**config.mk**
```make
export PLATFORM = asap7
export DESIGN_NAME = alu_packet_parser
export DESIGN_NICKNAME = d
export VERILOG_FILES = /design/src/rtl/config_pkg.sv /design/src/rtl/alu_tx_serializer.sv /design/src/rtl/alu_packet_parser.sv
export SDC_FILE = /design/constraint.sdc
export NUM_CORES = 1
export LEC_CHECK = 0
export BUFFER_PORTS_ARGS = -buffer_cell BUFx4_ASAP7_75t_R
export CORE_ASPECT_RATIO = 1.1
export CORE_MARGIN = 0.5
export CORE_UTILIZATION = 60
export CORNER = BC
export CTS_CLUSTER_SIZE = 24
export DETAILED_ROUTE_END_ITERATION = 6
export GPL_TIMING_DRIVEN = 0
export PLACE_DENSITY_LB_ADDON = 0.25
export SYNTH_ARGS = -nofsm -noshare
export SYNTH_HDL_FRONTEND = slang
export SYNTH_SLANG_ARGS = --single-unit
```
**constraint.sdc**
```tcl
# times in ps, capacitances in fF
create_clock -name clk_i -period 590 [get_ports clk_i]
set_input_delay 59 -clock clk_i [delete_from_list [all_inputs] [get_ports clk_i]]
set_output_delay 59 -clock clk_i [all_outputs]
set_load 10 [all_outputs]
```
**src/rtl/config_pkg.sv**
```systemverilog
// Shared constants and state type for the ALU packet parser.
package config_pkg;

  localparam logic [7:0] OPCODE_ECHO = 8'hEC;
  localparam logic [7:0] OPCODE_ADD  = 8'hAD;
  localparam logic [7:0] OPCODE_MUL  = 8'h88;
  localparam logic [7:0] OPCODE_DIV  = 8'hD1;

  localparam int unsigned HEADER_LEN = 4;
  localparam int unsigned WORD_BYTES = 4;

  typedef enum logic [3:0] {
    StOpc,
    StRsvd,
    StLenLo,
    StLenHi,
    StEcho,
    StOperand,
    StAluWait,
    StTxResult,
    StDrain
  } parser_state_e;

  function automatic logic is_math_op(input logic [7:0] op);
    return (op == OPCODE_ADD) || (op == OPCODE_MUL) || (op == OPCODE_DIV);
  endfunction

endpackage

```
**src/rtl/alu_tx_serializer.sv**
```systemverilog
// Serialises a 32-bit word as four little-endian bytes over a valid/ready port.
module alu_tx_serializer (
  input  logic        clk_i,
  input  logic        rst_i,
  input  logic        load_i,
  input  logic [31:0] data_i,
  output logic [7:0]  tx_data_o,
  output logic        tx_valid_o,
  input  logic        tx_ready_i,
  output logic        done_o
);

  logic [31:0] shift_q, shift_d;
  logic [1:0]  cnt_q, cnt_d;
  logic        valid_q, valid_d;

  // Next-state: load a new word, or advance one byte per accepted transfer.
  always_comb begin
    shift_d = shift_q;
    cnt_d   = cnt_q;
    valid_d = valid_q;
    if (load_i) begin
      shift_d = data_i;
      cnt_d   = 2'd0;
      valid_d = 1'b1;
    end else if (valid_q && tx_ready_i) begin
      if (cnt_q == 2'd3) begin
        valid_d = 1'b0;
      end else begin
        shift_d = {8'h00, shift_q[31:8]};
        cnt_d   = cnt_q + 2'd1;
      end
    end
  end

  // State registers.
  always_ff @(posedge clk_i or posedge rst_i) begin
    if (rst_i) begin
      shift_q <= '0;
      cnt_q   <= '0;
      valid_q <= 1'b0;
    end else begin
      shift_q <= shift_d;
      cnt_q   <= cnt_d;
      valid_q <= valid_d;
    end
  end

  assign tx_data_o  = shift_q[7:0];
  assign tx_valid_o = valid_q;
  assign done_o     = valid_q && tx_ready_i && (cnt_q == 2'd3);

endmodule

```
**src/rtl/alu_packet_parser.sv**
```systemverilog
// Byte-stream packet parser: echoes payloads or folds 32-bit operands through
// add / external multiply / external divide and returns the 4-byte result.
// Optional feature: define ALU_PARSER_LEN_CHECK_EN to reject malformed lengths.
module alu_packet_parser
  import config_pkg::*;
(
  input  logic        clk_i,
  input  logic        rst_i,
  input  logic [7:0]  rx_data_i,
  input  logic        rx_valid_i,
  output logic        rx_ready_o,
  output logic [7:0]  tx_data_o,
  output logic        tx_valid_o,
  input  logic        tx_ready_i,
  output logic        alu_op_o,
  output logic [31:0] alu_a_o,
  output logic [31:0] alu_b_o,
  output logic        alu_valid_o,
  input  logic        alu_ready_i,
  input  logic [31:0] alu_result_i,
  input  logic        alu_result_valid_i,
  output logic        err_o
);

  parser_state_e state_q, state_d;
  logic [7:0]  opc_q, opc_d;
  logic [7:0]  len_lo_q, len_lo_d;
  logic [15:0] rem_q, rem_d;
  logic [1:0]  idx_q, idx_d;
  logic [23:0] part_q, part_d;
  logic [31:0] acc_q, acc_d;
  logic [31:0] alu_b_q, alu_b_d;
  logic        have_acc_q, have_acc_d;
  logic        alu_pend_q, alu_pend_d;
  logic        last_q, last_d;
  logic        err_q, err_d;

  logic        rdy;
  logic        ser_load, ser_valid, ser_done;
  logic [7:0]  ser_data;
  logic [15:0] len_full, rem_hdr;
  logic [31:0] word;
  logic        len_bad, math_bad, last_byte, go_alu;

  assign len_full = {rx_data_i, len_lo_q};
  assign rem_hdr  = (len_full < 16'(HEADER_LEN)) ? 16'd0 : len_full - 16'(HEADER_LEN);
  assign word     = {rx_data_i, part_q};

`ifdef ALU_PARSER_LEN_CHECK_EN
  assign len_bad  = len_full < 16'(HEADER_LEN);
  assign math_bad = (rem_hdr[1:0] != 2'b00) || (rem_hdr < 16'(2 * WORD_BYTES));
`else
  assign len_bad  = 1'b0;
  assign math_bad = 1'b0;
`endif

  // Next-state and handshake outputs for the packet FSM.
  always_comb begin
    state_d    = state_q;
    opc_d      = opc_q;
    len_lo_d   = len_lo_q;
    rem_d      = rem_q;
    idx_d      = idx_q;
    part_d     = part_q;
    acc_d      = acc_q;
    alu_b_d    = alu_b_q;
    have_acc_d = have_acc_q;
    alu_pend_d = alu_pend_q;
    last_d     = last_q;
    err_d      = 1'b0;
    rdy        = 1'b0;
    tx_valid_o = 1'b0;
    tx_data_o  = ser_data;
    last_byte  = 1'b0;
    go_alu     = 1'b0;

    unique case (state_q)
      StOpc: begin
        rdy = 1'b1;
        if (rx_valid_i) begin
          opc_d      = rx_data_i;
          acc_d      = '0;
          have_acc_d = 1'b0;
          idx_d      = '0;
          part_d     = '0;
          last_d     = 1'b0;
          state_d    = StRsvd;
        end
      end
      StRsvd: begin
        rdy = 1'b1;
        if (rx_valid_i) state_d = StLenLo;
      end
      StLenLo: begin
        rdy = 1'b1;
        if (rx_valid_i) begin
          len_lo_d = rx_data_i;
          state_d  = StLenHi;
        end
      end
      StLenHi: begin
        rdy = 1'b1;
        if (rx_valid_i) begin
          rem_d = rem_hdr;
          if (len_bad) begin
            err_d   = 1'b1;
            state_d = StOpc;
          end else if (opc_q == OPCODE_ECHO) begin
            state_d = (rem_hdr == 16'd0) ? StOpc : StEcho;
          end else if (is_math_op(opc_q) && !math_bad) begin
            state_d = (rem_hdr == 16'd0) ? StTxResult : StOperand;
          end else begin
            err_d   = 1'b1;
            state_d = (rem_hdr == 16'd0) ? StOpc : StDrain;
          end
        end
      end
      StEcho: begin
        // Zero-latency passthrough: the transmitter back-pressures the receiver.
        rdy        = tx_ready_i;
        tx_valid_o = rx_valid_i;
        tx_data_o  = rx_data_i;
        if (rx_valid_i && tx_ready_i) begin
          rem_d = rem_q - 16'd1;
          if (rem_q == 16'd1) state_d = StOpc;
        end
      end
      StOperand: begin
        if (alu_pend_q) begin
          if (alu_ready_i) begin
            alu_pend_d = 1'b0;
            state_d    = StAluWait;
          end
        end else begin
          rdy = 1'b1;
          if (rx_valid_i) begin
            rem_d     = rem_q - 16'd1;
            idx_d     = idx_q + 2'd1;
            last_byte = (rem_q == 16'd1);
            case (idx_q)
              2'd0: part_d[7:0]   = rx_data_i;
              2'd1: part_d[15:8]  = rx_data_i;
              2'd2: part_d[23:16] = rx_data_i;
              default: ;
            endcase
            if (idx_q == 2'd3) begin
              if (!have_acc_q) begin
                acc_d      = word;
                have_acc_d = 1'b1;
              end else if (opc_q == OPCODE_ADD) begin
                acc_d = acc_q + word;
              end else begin
                go_alu     = 1'b1;
                alu_b_d    = word;
                alu_pend_d = 1'b1;
                last_d     = last_byte;
              end
            end
            // Pending ALU work defers the result until the strobe returns.
            if (last_byte && !go_alu) state_d = StTxResult;
          end
        end
      end
      StAluWait: begin
        if (alu_result_valid_i) begin
          acc_d   = alu_result_i;
          state_d = last_q ? StTxResult : StOperand;
        end
      end
      StTxResult: begin
        tx_valid_o = ser_valid;
        if (ser_done) state_d = StOpc;
      end
      StDrain: begin
        rdy = 1'b1;
        if (rx_valid_i) begin
          rem_d = rem_q - 16'd1;
          if (rem_q == 16'd1) state_d = StOpc;
        end
      end
      default: state_d = StOpc;
    endcase

    // Load the serializer with the final accumulator on entry to the result phase.
    ser_load = (state_d == StTxResult) && (state_q != StTxResult);
  end

  // State registers; reset aborts any packet or ALU request in flight.
  always_ff @(posedge clk_i or posedge rst_i) begin
    if (rst_i) begin
      state_q    <= StOpc;
      opc_q      <= '0;
      len_lo_q   <= '0;
      rem_q      <= '0;
      idx_q      <= '0;
      part_q     <= '0;
      acc_q      <= '0;
      alu_b_q    <= '0;
      have_acc_q <= 1'b0;
      alu_pend_q <= 1'b0;
      last_q     <= 1'b0;
      err_q      <= 1'b0;
    end else begin
      state_q    <= state_d;
      opc_q      <= opc_d;
      len_lo_q   <= len_lo_d;
      rem_q      <= rem_d;
      idx_q      <= idx_d;
      part_q     <= part_d;
      acc_q      <= acc_d;
      alu_b_q    <= alu_b_d;
      have_acc_q <= have_acc_d;
      alu_pend_q <= alu_pend_d;
      last_q     <= last_d;
      err_q      <= err_d;
    end
  end

  alu_tx_serializer u_ser (
    .clk_i      (clk_i),
    .rst_i      (rst_i),
    .load_i     (ser_load),
    .data_i     (acc_d),
    .tx_data_o  (ser_data),
    .tx_valid_o (ser_valid),
    .tx_ready_i (tx_ready_i),
    .done_o     (ser_done)
  );

  assign rx_ready_o  = rdy && !rst_i;
  assign err_o       = err_q;
  assign alu_op_o    = (opc_q == OPCODE_DIV);
  assign alu_a_o     = acc_q;
  assign alu_b_o     = alu_b_q;
  assign alu_valid_o = alu_pend_q;

endmodule

```
* Word level (Yosys, flattened, before mapping)
Index checks and enable logic that the tools add are counted.
** Word-level totals
- Bits in writable memories :: 0
- Bits in registers :: 165
- Bits in latches :: 0
- Memories :: 0
- Output and inout bits :: 77
- ROM bits :: 0
- Input bits :: 46
** Operators by class
- Shifts and indexed selects :: 0
- Order comparisons :: 1
- Equality and inequality tests :: 31
- Bitwise gates (word level) :: 2
- Divide/modulo/power cells :: 0
- Multiplexer cells :: 82
- $mul :: 0
- Reduce and logical (&&, ||, !) cells :: 30
- Add/subtract/negate cells :: 5
** Operators by type and width (number)
- $mux W32 :: 10
- $pmux W32 S3 :: 1
- $mux W16 :: 5
- $mux W24 :: 3
- $mux W4 :: 16
- $pmux W16 S4 :: 1
- $pmux W24 S2 :: 1
- $pmux W4 S9 :: 1
- $add A32 B32 Y32 :: 1
- $eq A8 B8 Y1 const B :: 4
- $mux W8 :: 4
- $mux W1 :: 26
- $eq A4 B3 Y1 const B :: 5
- $reduce_and A5 Y1 :: 4
- $ne A2 B2 Y1 const B :: 9
- $eq A16 B1 Y1 const B :: 1
- $logic_not A16 Y1 :: 1
- $lt A16 B3 Y1 const B :: 1
- $mux W2 :: 8
- $sub A16 B1 Y16 const B :: 1
- $sub A16 B3 Y16 const B :: 1
- $eq A4 B2 Y1 const B :: 2
- $reduce_and A2 Y1 :: 4
- $reduce_and A4 Y1 :: 2
- other kinds (22) :: 39

* Logic depth before layout (Yosys ltp)
Gate-level depths: netlist of run 1.
- Depth after elaboration :: 17
- Mapped depth :: 13
- Mapped depth without buffers :: 12

* Cells and area by module
Synthesis of run 1 repeated with hierarchy kept, for this count alone.
** Unflattened totals
- Cells, all modules :: 1423
- Area, all modules :: 186.916 um2
** Modules (own cells, without submodules)
- alu_packet_parser :: seq. area each 49.280 um2, cells each 1225, area each 156.691 um2, instances 1
- alu_tx_serializer :: seq. area each 13.268 um2, cells each 198, area each 30.224 um2, instances 1

* Worst setup path after synthesis of run 1
Ideal clock, no wire load.
- Kind :: input port to output port
- Start :: in rst_i
- End :: out rx_ready_o
- Required time :: 531.0 ps
- Cell stages on the path :: 2
- Arrival :: 475.3 ps
- Path slack :: 55.7 ps
- Path through :: INVx1 AND2x2
** Between the ends
- Word-level cells in the longest chain between the ends :: 2
** RTL lines
- start: declaration :: line alu_packet_parser.sv:8 : input logic rst_i,
- $logic_not A1 Y1 (no source line)
- $logic_and A1 B1 Y1 :: line alu_packet_parser.sv:230 : assign rx_ready_o = rdy && !rst_i;
- end: declaration :: line alu_packet_parser.sv:11 : output logic rx_ready_o,
Every way passes these cells.

* Worst setup path after layout of run 1
- Start :: reg state_q[2]
- End :: out tx_data_o[5]
** Between the ends
- Word-level cells in the longest chain between the ends :: 2
** RTL lines
- start: declaration :: line alu_packet_parser.sv:25 : parser_state_e state_q, state_d;
- start signal: assignment :: line alu_packet_parser.sv:191 : state_q <= StOpc;
- start signal: assignment :: line alu_packet_parser.sv:204 : state_q <= state_d;
- $eq A4 B3 Y1 :: line alu_packet_parser.sv:77 : unique case (state_q)
- $mux W8 :: line alu_packet_parser.sv:77
- end: declaration :: line alu_packet_parser.sv:12 : output logic [7:0] tx_data_o,
Every way passes these cells.

==> results of run 1 <==
worst max path at each step:
stage	end	slack, ps	startpoint	cells past startpoint
finish	tx_data_o[5]	205	state_q[2]$_DFF_PP0_	10
global route	tx_data_o[6]	197	state_q[2]$_DFF_PP0_	10
CTS	tx_data_o[6]	208	state_q[2]$_DFF_PP0_	10
detailed placement	u_ser.shift_q[22]$_DFFE_PP0P_	247	part_q[1]$_DFFE_PP0P_	12
global placement	rx_ready_o	-81	rst_i	4
floorplan	rx_ready_o	56	rst_i	2
cells in the mapped netlist (2+ instances only):
| cell | count |
|---|---|
| AND2x2 | 60 |
| AND3x1 | 43 |
| AND4x1 | 25 |
| AND5x1 | 8 |
| AO211x2 | 2 |
| AO21x1 | 114 |
| AO21x2 | 33 |
| AO221x1 | 14 |
| AO222x2 | 19 |
| AO22x1 | 13 |
| AO32x1 | 14 |
| AOI211x1 | 33 |
| AOI21x1 | 29 |
| AOI221x1 | 3 |
| AOI22x1 | 12 |
| BUFx2 | 100 |
| BUFx3 | 7 |
| BUFx6f | 10 |
| DFFASRHQNx1 | 165 |
| INVx1 | 131 |
| MAJx2 | 21 |
| NAND2x1 | 96 |
| NAND3x1 | 7 |
| NOR2x1 | 49 |
| NOR3x1 | 8 |
| OA211x2 | 21 |
| OA21x2 | 85 |
| OA222x2 | 4 |
| OA22x2 | 4 |
| OA31x2 | 3 |
| OAI21x1 | 34 |
| OAI22x1 | 15 |
| OR2x2 | 24 |
| OR3x1 | 39 |
| OR3x2 | 2 |
| OR4x1 | 23 |
| OR5x1 | 8 |
| XNOR2x2 | 26 |
| XOR2x2 | 30 |
worst register-to-register path, stage by stage, from the launching register on:
cell and delay (ps):
DFFASRHQNx1 63, INVx1 19, FAx1 27, OA21x2 21
OAI22x1 14, AO221x1 34, AO32x2 35, OAI21x1 23
OR4x1 19, AND5x1 27, OA222x2 26, AO21x1 15
AO21x2 17
per-stage QoR:
stage                     hold WS, ps  worst slack [ps]  setup TNS (ps)  power [mW]
after global routing             4.41               197               0       0.796
after detailed placement         40.2               247               0       0.394
final                            6.08               205               0       0.780
after global placement           40.6             -81.0           -81.0       0.397
after floorplan                  38.8              55.7               0       0.375
after CTS                        5.22               208               0       0.779
cell families after synthesis:
kind of cell,after synthesis
compound gates,453
xor+xnor,57
fa+ha+maj,22
buf+inv,253
flops,165
other cells,1
simple gates,397
flip-flops by register name, summed over array words and instances (netlist names), 4 cells and up:
name,count
u_ser.shift_q,32
alu_a_o,32
state_q,4
rem_q,16
part_q,24
len_lo_q,8
alu_b_o,32
opc_q,8
metal layers:
layer  share of wire (%)  vias up
M3                    51     1457
M5                   3.2        4
M2                    31     8197
M1                     -     5196
M6                  0.19        2
M7                 0.063        -
M4                    15      166
where the power goes:
group,internal [mW],total [mW],switching [mW]
logic,0.0345,0.0848,0.0501
clock network,0.210,0.392,0.182
registers,0.302,0.303,0.000990
area by class of cell:
| type | instances | area, µm² | share of cell area, % |
|---|---|---|---|
| inverters | 132 | 5.82 | 2.75 |
| clock inverters | 10 | 1.47 | 0.696 |
| repair buffers | 121 | 13.0 | 6.15 |
| flip-flops and latches | 165 | 62.5 | 29.6 |
| plain buffers | 121 | 10.2 | 4.81 |
| well taps | 134 | 3.91 | 1.85 |
| clock buffers | 22 | 4.20 | 1.99 |
| tie cells | 165 | 7.22 | 3.41 |
| multi-input cells | 929 | 103 | 48.8 |
==> impl_metrics.csv, run 1 <==
group,metric,value,unit
finish,diodes,0,
drt,wl_m2,1.49,mm
finish,final_cell_mix,"165 x DFFASRHQNx1, 165 x TIEHIx1, 130 x INVx1",
global_route,grt_use_m2,39.3,%
placed_design,dpl_cell_area,206,µm²
logic_synthesis,ys.flop_type,"DFFASRHQNx1",
worst_setup_path,max_stage_delay,38,ps
flow_run,drv_cap,0,
timing,slew_headroom,57.7,%
timing,fin_skew,4.69,ps
run_status,outcome,"completed",
worst_setup_path,r2r_start,"part_q[1]$_DFFE_PP0P_",
floorplanning,start_util,60.8,%
global_route,gr-usage-m3,35.8,%
worst_setup_path,crit_path_end_kind,"primary output",
clock_tree,cts_sinks,165,
drt,drt-total-wl,4.79,mm
timing,finalCritPeriodShare,65.2,%
timing,finalHoldViolations,0,
worst_setup_path,cp_top_family,"buffers and inverters",
finish,fin_nets,1699,
timing,rsz0062_at_grt,"no",
logic_synthesis,synth_comb_area_leader,"compound AO/OA/AOI/OAI gates",
logic_synthesis,yosys.area.top_type,"DFFASRHQNx1",
placed_design,gp_congestion,0.638,
finish,instances_no_fill,1799,
timing,tightest_slew,135,ps
drt,wl_per_cell,2.66,µm
clock_tree,cts_buffers,17,
global_route,m4_usage,4.54,%
global_route,globalRouteTotalUtil,17.2,%
finish,nFillCells,1621,
drt,firstDrtPassIters,6,
clock_tree,post_cts_resized,0,
logic_synthesis,netlist_top_cells_area,"DFFASRHQNx1 34%, AO21x1 5.5%, OA21x2 4.8%",
floorplanning,io_pins,123,
drt,first_iter_violations,385,
finish,area_growth,16.4,%
logic_synthesis,yosys_warnings,1,
finish,final_area,211,µm²
clock_tree,htreeDepth,4,
logic_synthesis,synth_top_area_share,34.4,%
timing,timing.fmax,2.60,GHz
clock_tree,clk_path_buf_depth,2,
placed_design,placed_cells,1767,
clock_tree,postCtsSetupRepairBufs,0,
global_route,grt_max_degree,56,
drt,ant_nets,0,
logic_synthesis,netlist_instances,1348,
clock_tree,clk_pin_slew,14,ps
finish,layout-drive-gt1-share,37.0,%
logic_synthesis,synth_compound_area_share,29.4,%
floorplanning,core,299,µm²
global_route,grt_overflow,0,
placed_design,portBuffers,118,
worst_setup_path,cpMaxStageDelayCell,"DFFASRHQNx1",
worst_setup_path,start_kind,"register",
power,powerDensity,3690,mW/mm²
placed_design,hpwl,3.65,mm
timing,setup_viol,0,
power,ir_worst_vdd,2.47,mV
floorplanning,dieWidth,17.6,µm
clock_tree,cts_tree,"built",
drt,wl_m4,696,µm
worst_setup_path,criticalPathCategory,"reg2out",
worst_setup_path,required,531,ps
finish,fin_util,70.7,%
worst_setup_path,crit_buf_inv,6,
worst_setup_path,worst_r2r_endpoint,"u_ser.shift_q[22]$_DFFE_PP0P_",
logic_synthesis,synth-simple-area-share,20.7,%
timing,slew_viol_final,0,
logic_synthesis,synth_seq_cells,165,
clock_tree,clockRootBuffer,"BUFx4",
worst_setup_path,worst_ep_arrival_time,326,ps
power,p_leak,142,nW
worst_setup_path,cp_cell_sequence,"BUFx2 -> INVx1 -> AND2x2 -> BUFx2 -> AND3x1 -> BUFx2 -> BUFx2 -> NOR2x1 -> AO21x1 -> BUFx4",
logic_synthesis,synthAdderAreaFrac,1.63,%
drt,drc_errors,0,
logic_synthesis,syn-cell-area,182,µm²
global_route,grt_pass1_wl,7.17,mm
clock_tree,clock_latency,65,ps
logic_synthesis,syn_area_per_cell,0.135,µm²
worst_setup_path,rr_worst_depth,12,
floorplanning,std_cell_rows,67,
global_route,grt_pass1_vias,13173,
logic_synthesis,yosysUniqueCellTypes,53,
global_route,grt.busiest_layer,"M2",
logic_synthesis,synthXorXnorAreaFrac,5.04,%
worst_setup_path,worst_path_most_repeated_cell,"BUFx2",
worst_hold_path,hp-class,"in2async",
worst_setup_path,path_max_fanout,10,
drt,routed_via_density,8.35,
floorplanning,dieArea,339,µm²
clock_tree,holdBufCountCts,0,
timing,finalCriticalPeriod,385,ps
drt,num_vias,15022,
logic_synthesis,synthArstFlopShare,100,%
worst_setup_path,r2r_slack,236,ps
logic_synthesis,ys_seq_area_share,34.4,%
drt,wl_m3,2.43,mm
floorplanning,die_y,19.2,µm
No activity file was read; power rests on OpenSTA's default activity.
==> run 2, diff against run 1 <==
Settings changed: CORE_UTILIZATION 60 to 55.
Clock period 590 ps to 320 ps, I/O delays scaled along.
==> run 2 against run 1 <==
  * Non-clock buffer count increased by 74
  * Critical path depth increased by 3
  * Critical endpoint is now u_ser.shift_q[22]$_DFFE_PP0P_
  * First-iteration DRC count decreased by 0.78%
  * Sequential share of layout area decreased by 1.1 points
  * Sequential cell count unchanged
  * Largest cell class unchanged
  * Die area increased by 8.6%
  * Highest routed layer is now M5
  * Combinational power increased by 98%
  * Global-route usage decreased by 1.0 points
  * Cell count increased by 4.4%
  * Via count decreased by 0.26%
==> impl_metrics.csv, run 2 (synthesis gave the netlist of run 1 again) <==
group,metric,value,unit
floorplanning,dieArea,368,µm²
power,p_seq_share,38.4,%
timing,hold_ws,2.19,ps
timing,finalCritPeriodShare,99.6,%
timing,slew_viol_final,0,
flow_run,drv_cap,0,
worst_setup_path,cpMaxStageDelayCell,"DFFASRHQNx1",
worst_hold_path,hp-class,"in2async",
clock_tree,cts_buffers,17,
worst_setup_path,worst_r2r_endpoint,"u_ser.shift_q[22]$_DFFE_PP0P_",
timing,finalHoldViolations,0,
floorplanning,dieWidth,18.3,µm
placed_design,portBuffers,118,
worst_setup_path,endpoint,"u_ser.shift_q[22]$_DFFE_PP0P_",
worst_setup_path,crit_path_end_kind,"register",
worst_setup_path,worst_ep_arrival_time,371,ps
run_status,outcome,"completed",
clock_tree,cts_sinks,165,
clock_tree,clk_pin_slew,14,ps
drt,first_iter_violations,382,
global_route,grt_overflow,0,
global_route,grt_pass1_wl,7.33,mm
power,power.switching,0.481,mW
floorplanning,start_util,55.6,%
timing,fin_skew,6.39,ps
finish,layout-drive-gt1-share,40.0,%
drt,drt-total-wl,4.92,mm
finish,final_cell_mix,"165 x DFFASRHQNx1, 165 x TIEHIx1, 138 x BUFx2",
floorplanning,io_pins,123,
placed_design,post-place-ws,-25.3,ps
worst_setup_path,crit_start,"part_q[0]$_DFFE_PP0P_",
timing,slew_headroom,39.0,%
timing,finalCriticalPeriod,319,ps
global_route,grt_max_degree,73,
worst_setup_path,max_stage_delay,43,ps
placed_design,placed_cells,1772,
drt,wl_per_cell,2.62,µm
floorplanning,std_cell_rows,70,
worst_setup_path,rr_worst_depth,13,
worst_setup_path,required,372,ps
timing,rsz0062_at_grt,"yes",
placed_design,gp_congestion,0.609,
power,finalPower,1.45,mW
timing,timing.fmax,3.14,GHz
power,clkPwrFrac,50.0,%
power,p_leak,148,nW
finish,nFillCells,1651,
timing,tightest_slew,195,ps
finish,area_growth,20.7,%
drt,ant_nets,0,
worst_setup_path,r2r_start,"part_q[0]$_DFFE_PP0P_",
timing,setup_viol,0,
worst_setup_path,r2r_slack,1,ps
clock_tree,clockRootBuffer,"BUFx4",
drt,num_vias,14983,
worst_setup_path,criticalPathCategory,"reg2reg",
finish,instances_no_fill,1879,
floorplanning,die_y,20.1,µm
drt,drc_errors,0,
clock_tree,clock_latency,68,ps
clock_tree,cts_tree,"built",
floorplanning,core,327,µm²
drt,firstDrtPassIters,4,
timing,worst_slack,1.22,ps
finish,fin_util,67.2,%
worst_setup_path,path_max_fanout,3,
power,p_int,0.970,mW
power,ir_worst_vdd,4.40,mV
worst_setup_path,start_kind,"register",
drt,routed_via_density,7.97,
global_route,grt_pass1_vias,13145,
clock_tree,clk_path_buf_depth,2,
worst_setup_path,cp_cell_sequence,"BUFx6f -> NOR2x2 -> FAx1 -> OA21x2 -> OAI22x1 -> AO221x2 -> AO32x2 -> OAI21x1 -> OR4x1 -> AND5x1 -> OA222x2 -> AO21x1 -> AO21x2",
power,switching_share,33.2,%
clock_tree,htreeDepth,4,
power,power_frac_comb,11.6,%
finish,diodes,0,
placed_design,hpwl,3.67,mm
global_route,globalRouteTotalUtil,16.2,%
finish,fin_nets,1773,
power,powerDensity,6620,mW/mm²
run 2: layer usage:
| layer | vias up | global-route usage (%) | wire length, µm |
|---|---|---|---|
| M1 | 5344 | - | - |
| M2 | 8218 | 35.7 | 1560 |
| M3 | 1241 | 35.7 | 2610 |
| M4 | 180 | 2.86 | 594 |
| M5 | 0 | 4.20 | 167 |
| M6 | 0 | 0 | 0 |
| M7 | - | 0 | 0 |
run 2: timing repair:
item | CTS | global route
hold endpoints to repair | 56 | 3
hold buffers | 44 | 3
gates resized for setup | 10 | 6
pin swaps | 8 | 19
setup endpoints to repair | 45 | 28
setup buffers | 18 | 12
run 2: final cells by class:
cell class / count / area [µm²] / share of cell area [%]
Buffer: 119 / 10.2 / 4.64
Clock buffer: 17 / 3.37 / 1.54
Clock inverter: 15 / 3.86 / 1.76
Inverter: 132 / 5.88 / 2.68
Multi-Input combinational cell: 929 / 103 / 47.2
Sequential cell: 165 / 62.5 / 28.5
Tap cell: 140 / 4.08 / 1.86
Tie cell: 165 / 7.22 / 3.29
Timing Repair Buffer: 197 / 18.8 / 8.57
run 2: worst min-delay path by stage:
stage                                    start                    end  slack, ps  cells past startpoint
after floorplan               alu_result_i[30]  alu_a_o[30]$_DFF_PP0_         33                      2
after global placement    rem_q[3]$_DFFE_PP0P_   rem_q[3]$_DFFE_PP0P_         41                      1
after detailed placement  rem_q[3]$_DFFE_PP0P_   rem_q[3]$_DFFE_PP0P_         41                      1
after CTS                      alu_result_i[7]   alu_a_o[7]$_DFF_PP0_      0.009                      3
after global routing          alu_result_i[23]  alu_a_o[23]$_DFF_PP0_        0.3                      3
final                                    rst_i   rem_q[6]$_DFFE_PP0P_          2                      4
run 2: worst max-delay path: cells and delay by family (launching register included):
family	cells	cell delay (ps)
buffers and inverters	1	15
AOI/OAI and AO/OA	8	171
and+or+nand+nor	3	49
DFF	1	43
adders and majority gates	1	20
run 2: power by group through the flow:
stage / combinational (mW) / clock (mW) / sequential, mW
floorplan: 0.110 / 0 / 0.576
global placement: 0.148 / 0 / 0.578
detailed placement: 0.152 / 0 / 0.572
CTS: 0.165 / 0.728 / 0.558
global route: 0.173 / 0.752 / 0.557
finish: 0.168 / 0.726 / 0.558
run 2: through the flow:
stage                     area [µm²]  TNS (ps)
after global placement           205      -391
after CTS                        218         0
after global routing             219     -5.13
final                            219         0
after floorplan                  189         0
after detailed placement         206      -371
==> run 3, diff against run 2 <==
Settings changed: SYNTH_HIERARCHICAL set to 1, SYNTH_MINIMUM_KEEP_SIZE set to 0.
==> run 3 against run 2 <==
  * Die area increased by 2.7%
  * The run now ends with setup timing unresolved
  * Fmax decreased by 5.4%
  * Largest power group unchanged
  * Sequential share of layout area decreased by 1.2 points
  * Cell area increased by 4.2%
  * Critical path depth decreased by 1
  * Total power increased by 10%
  * Combinational power increased by 37%
  * Sequential power increased by 17%
  * Cell count increased by 4.4%
  * Clock skew decreased by 0.80 ps
==> impl_metrics.csv, run 3 <==
group,metric,value,unit
timing,finalHoldViolations,0,
clock_tree,htreeDepth,4,
timing,setup_viol,34,
placed_design,hpwl,3.82,mm
timing,finalCriticalPeriod,337,ps
floorplanning,std_cell_rows,71,
floorplanning,io_pins,123,
floorplanning,dieWidth,18.6,µm
finish,final_area,229,µm²
logic_synthesis,syn-cell-area,187,µm²
placed_design,dpl_cell_area,211,µm²
clock_tree,clockRootBuffer,"BUFx4",
logic_synthesis,syn_area_per_cell,0.131,µm²
timing,tightest_slew,226,ps
placed_design,gp_congestion,0.655,
timing,slew_viol_final,0,
run_status,violations,"setup timing",
finish,final_cell_mix,"165 x DFFASRHQNx1, 165 x TIEHIx1, 157 x INVx1",
finish,diodes,0,
timing,worst_slack,-17.0,ps
finish,layout-drive-gt1-share,41.8,%
clock_tree,clk_path_buf_depth,2,
logic_synthesis,yosys.area.top_type,"DFFASRHQNx1",
worst_hold_path,worst_hold_path.num_cells,4,
timing,hold_ws,1.63,ps
clock_tree,cts_buffers,17,
clock_tree,cts_tree,"built",
flow_run,drv_cap,0,
floorplanning,start_util,55.7,%
logic_synthesis,ys_seq_area_share,33.5,%
global_route,grt_overflow,0,
worst_hold_path,hp-class,"in2reg",
worst_setup_path,crit_path_end_kind,"register",
logic_synthesis,netlist_instances,1423,
floorplanning,die_y,20.3,µm
worst_hold_path,hold_path_end,"alu_valid_o$_DFFE_PP0P_",
power,powerDensity,6990,mW/mm²
drt,drc_errors,0,
worst_hold_path,hp-start,"alu_ready_i",
drt,first_iter_violations,465,
power,p_leak,159,nW
worst_setup_path,path_max_fanout,5,
finish,fin_nets,1853,
timing,slew_headroom,29.4,%
logic_synthesis,yosysMostFrequentCell,"DFFASRHQNx1",
worst_setup_path,cpMaxStageDelayCell,"DFFASRHQNx1",
logic_synthesis,synth_top_area_share,33.5,%
worst_setup_path,cp_cell_sequence,"BUFx3 -> OA222x2 -> OR3x2 -> OA221x2 -> OR5x1 -> AO21x2 -> AO31x2 -> AO22x1 -> AO221x1 -> AO222x2 -> INVx2 -> AOI221x1",
finish,instances_no_fill,1961,
finish,area_growth,22.3,%
global_route,globalRouteTotalUtil,16.7,%
logic_synthesis,netlist_top_cells_area,"DFFASRHQNx1 33%, AO21x1 5.1%, OA21x2 5.1%",
drt,wl_per_cell,2.66,µm
global_route,grt_pass1_wl,7.76,mm
drt,firstDrtPassIters,4,
worst_setup_path,worst_r2r_endpoint,"u_ser/shift_q[23]$_DFFE_PP0P_",
worst_setup_path,criticalPathCategory,"reg2reg",
finish,nFillCells,1721,
logic_synthesis,ys.flop_type,"DFFASRHQNx1",
logic_synthesis,yosysUniqueCellTypes,51,
worst_setup_path,max_stage_delay,56,ps
placed_design,portBuffers,120,
timing,timing.fmax,2.97,GHz
drt,num_vias,15794,
logic_synthesis,synth_seq_cells,165,
power,ir_worst_vdd,4.79,mV
run_status,outcome,"finished with violations",
clock_tree,cts_sinks,165,
worst_setup_path,r2r_slack,-17,ps
floorplanning,dieArea,378,µm²
logic_synthesis,synth_common_cells,"165 x DFFASRHQNx1, 163 x INVx1, 110 x AO21x1",
floorplanning,core,335,µm²
logic_synthesis,synthArstFlopShare,100,%
clock_tree,clk_pin_slew,14,ps
worst_setup_path,r2r_start,"part_q[1]$_DFFE_PP0P_",
worst_setup_path,rr_worst_depth,12,
worst_setup_path,start_kind,"register",
worst_setup_path,required,378,ps
drt,ant_nets,0,
placed_design,placed_cells,1850,
global_route,grt_max_degree,48,
worst_setup_path,crit_start,"part_q[1]$_DFFE_PP0P_",
worst_setup_path,worst_ep_arrival_time,395,ps
drt,routed_via_density,8.05,
timing,finalCritPeriodShare,105,%
power,finalPower,1.60,mW
timing,fin_skew,5.60,ps
drt,drt-total-wl,5.21,mm
clock_tree,clock_latency,67,ps
timing,rsz0062_at_grt,"yes",
global_route,grt_pass1_vias,13861,
logic_synthesis,yosys_warnings,33,
## run 3: changes by cell type after synthesis, moves of 10 or more
cell,previous run,this run
AOI211x1,33,6
INVx1,131,163
AO21x2,33,1
AND4x1,25,14
OR2x2,24,34
AND2x2,60,87
AOI21x1,29,15
OR3x1,39,54
AND5x1,8,30
AOI221x1,3,24
## run 3: stage by stage
stage          setup WS (ps)  util, %  TNS [ps]
2_1_floorplan        -0.0659        -   -0.0659
3_3_place_gp           -32.4     62.8      -903
3_5_place_dp           -33.2     63.0      -921
4_1_cts                -13.4     67.7      -178
5_1_grt                -20.8     68.2      -582
6_report               -17.0     68.2      -371
## run 3: metal layers
metal / vias up / wire length [µm] / GRT usage [%]
M7: - / 0 / 0
M6: 0 / 0 / 0
M5: 0 / 131 / 3.18
M4: 149 / 689 / 3.64
M3: 1358 / 2740 / 36.6
M2: 8708 / 1650 / 37.5
M1: 5579 / - / -
## run 3: layout make-up
class / instances / area (µm²) / share of cell area (%)
clock inverter: 9 / 1.02 / 0.446
multi-input combinational: 962 / 111 / 48.4
tie: 165 / 7.22 / 3.16
inverter: 166 / 7.52 / 3.29
tap: 142 / 4.14 / 1.81
clock buffer: 23 / 4.23 / 1.85
buffer: 128 / 11.6 / 5.07
sequential: 165 / 62.5 / 27.4
timing repair buffer: 200 / 19.6 / 8.58
timing repair inverter: 1 / 0.102 / 0.0446
## run 3: logic make-up (layout without fill, tap and decap cells)
kind of cell    after synthesis  in the layout  share of synthesized area (%)
fa+ha+maj                    20             20                           1.44
buf+inv                     294            527                           9.50
flops                       165            165                           33.5
xor+xnor                     63             63                           5.45
compound gates              426            426                           27.6
other cells                   2            165                         0.0468
simple gates                453            453                           22.5
## run 3: where the power goes
part	internal [mW]	switching, mW
Combinational	0.104	0.126
Clock	0.382	0.332
Sequential	0.619	0.0351
Total	1.10	0.493
## run 3: how the worst max path moves through the flow
| stage | end | slack [ps] | cells after the start |
|---|---|---|---|
| 2_1_floorplan | u_ser/shift_q[22]$_DFFE_PP0P_ | -0.07 | 13 |
| 3_3_place_gp | u_ser/shift_q[22]$_DFFE_PP0P_ | -32 | 13 |
| 3_5_place_dp | u_ser/shift_q[22]$_DFFE_PP0P_ | -33 | 13 |
| 4_1_cts | u_ser/shift_q[23]$_DFFE_PP0P_ | -13 | 12 |
| 5_1_grt | u_ser/shift_q[5]$_DFFE_PP0P_ | -21 | 15 |
| 6_report | u_ser/shift_q[23]$_DFFE_PP0P_ | -17 | 12 |
## run 3: what timing repair did
item                                   in CTS  in global routing
hold buffers                               32                  2
setup endpoints to repair                  40                 36
resized for setup                          68                  8
setup buffers                              32                  8
endpoints found under the hold margin      37                  2
gates cloned                                3                  2
pin swaps                                  43                 13
## run 3: worst max-delay path: cells and delay by family, from the launching register on
kind	cells	cell delay, ps
simple gates	2	57
compound gates	8	181
flops	1	56
buf+inv	2	31
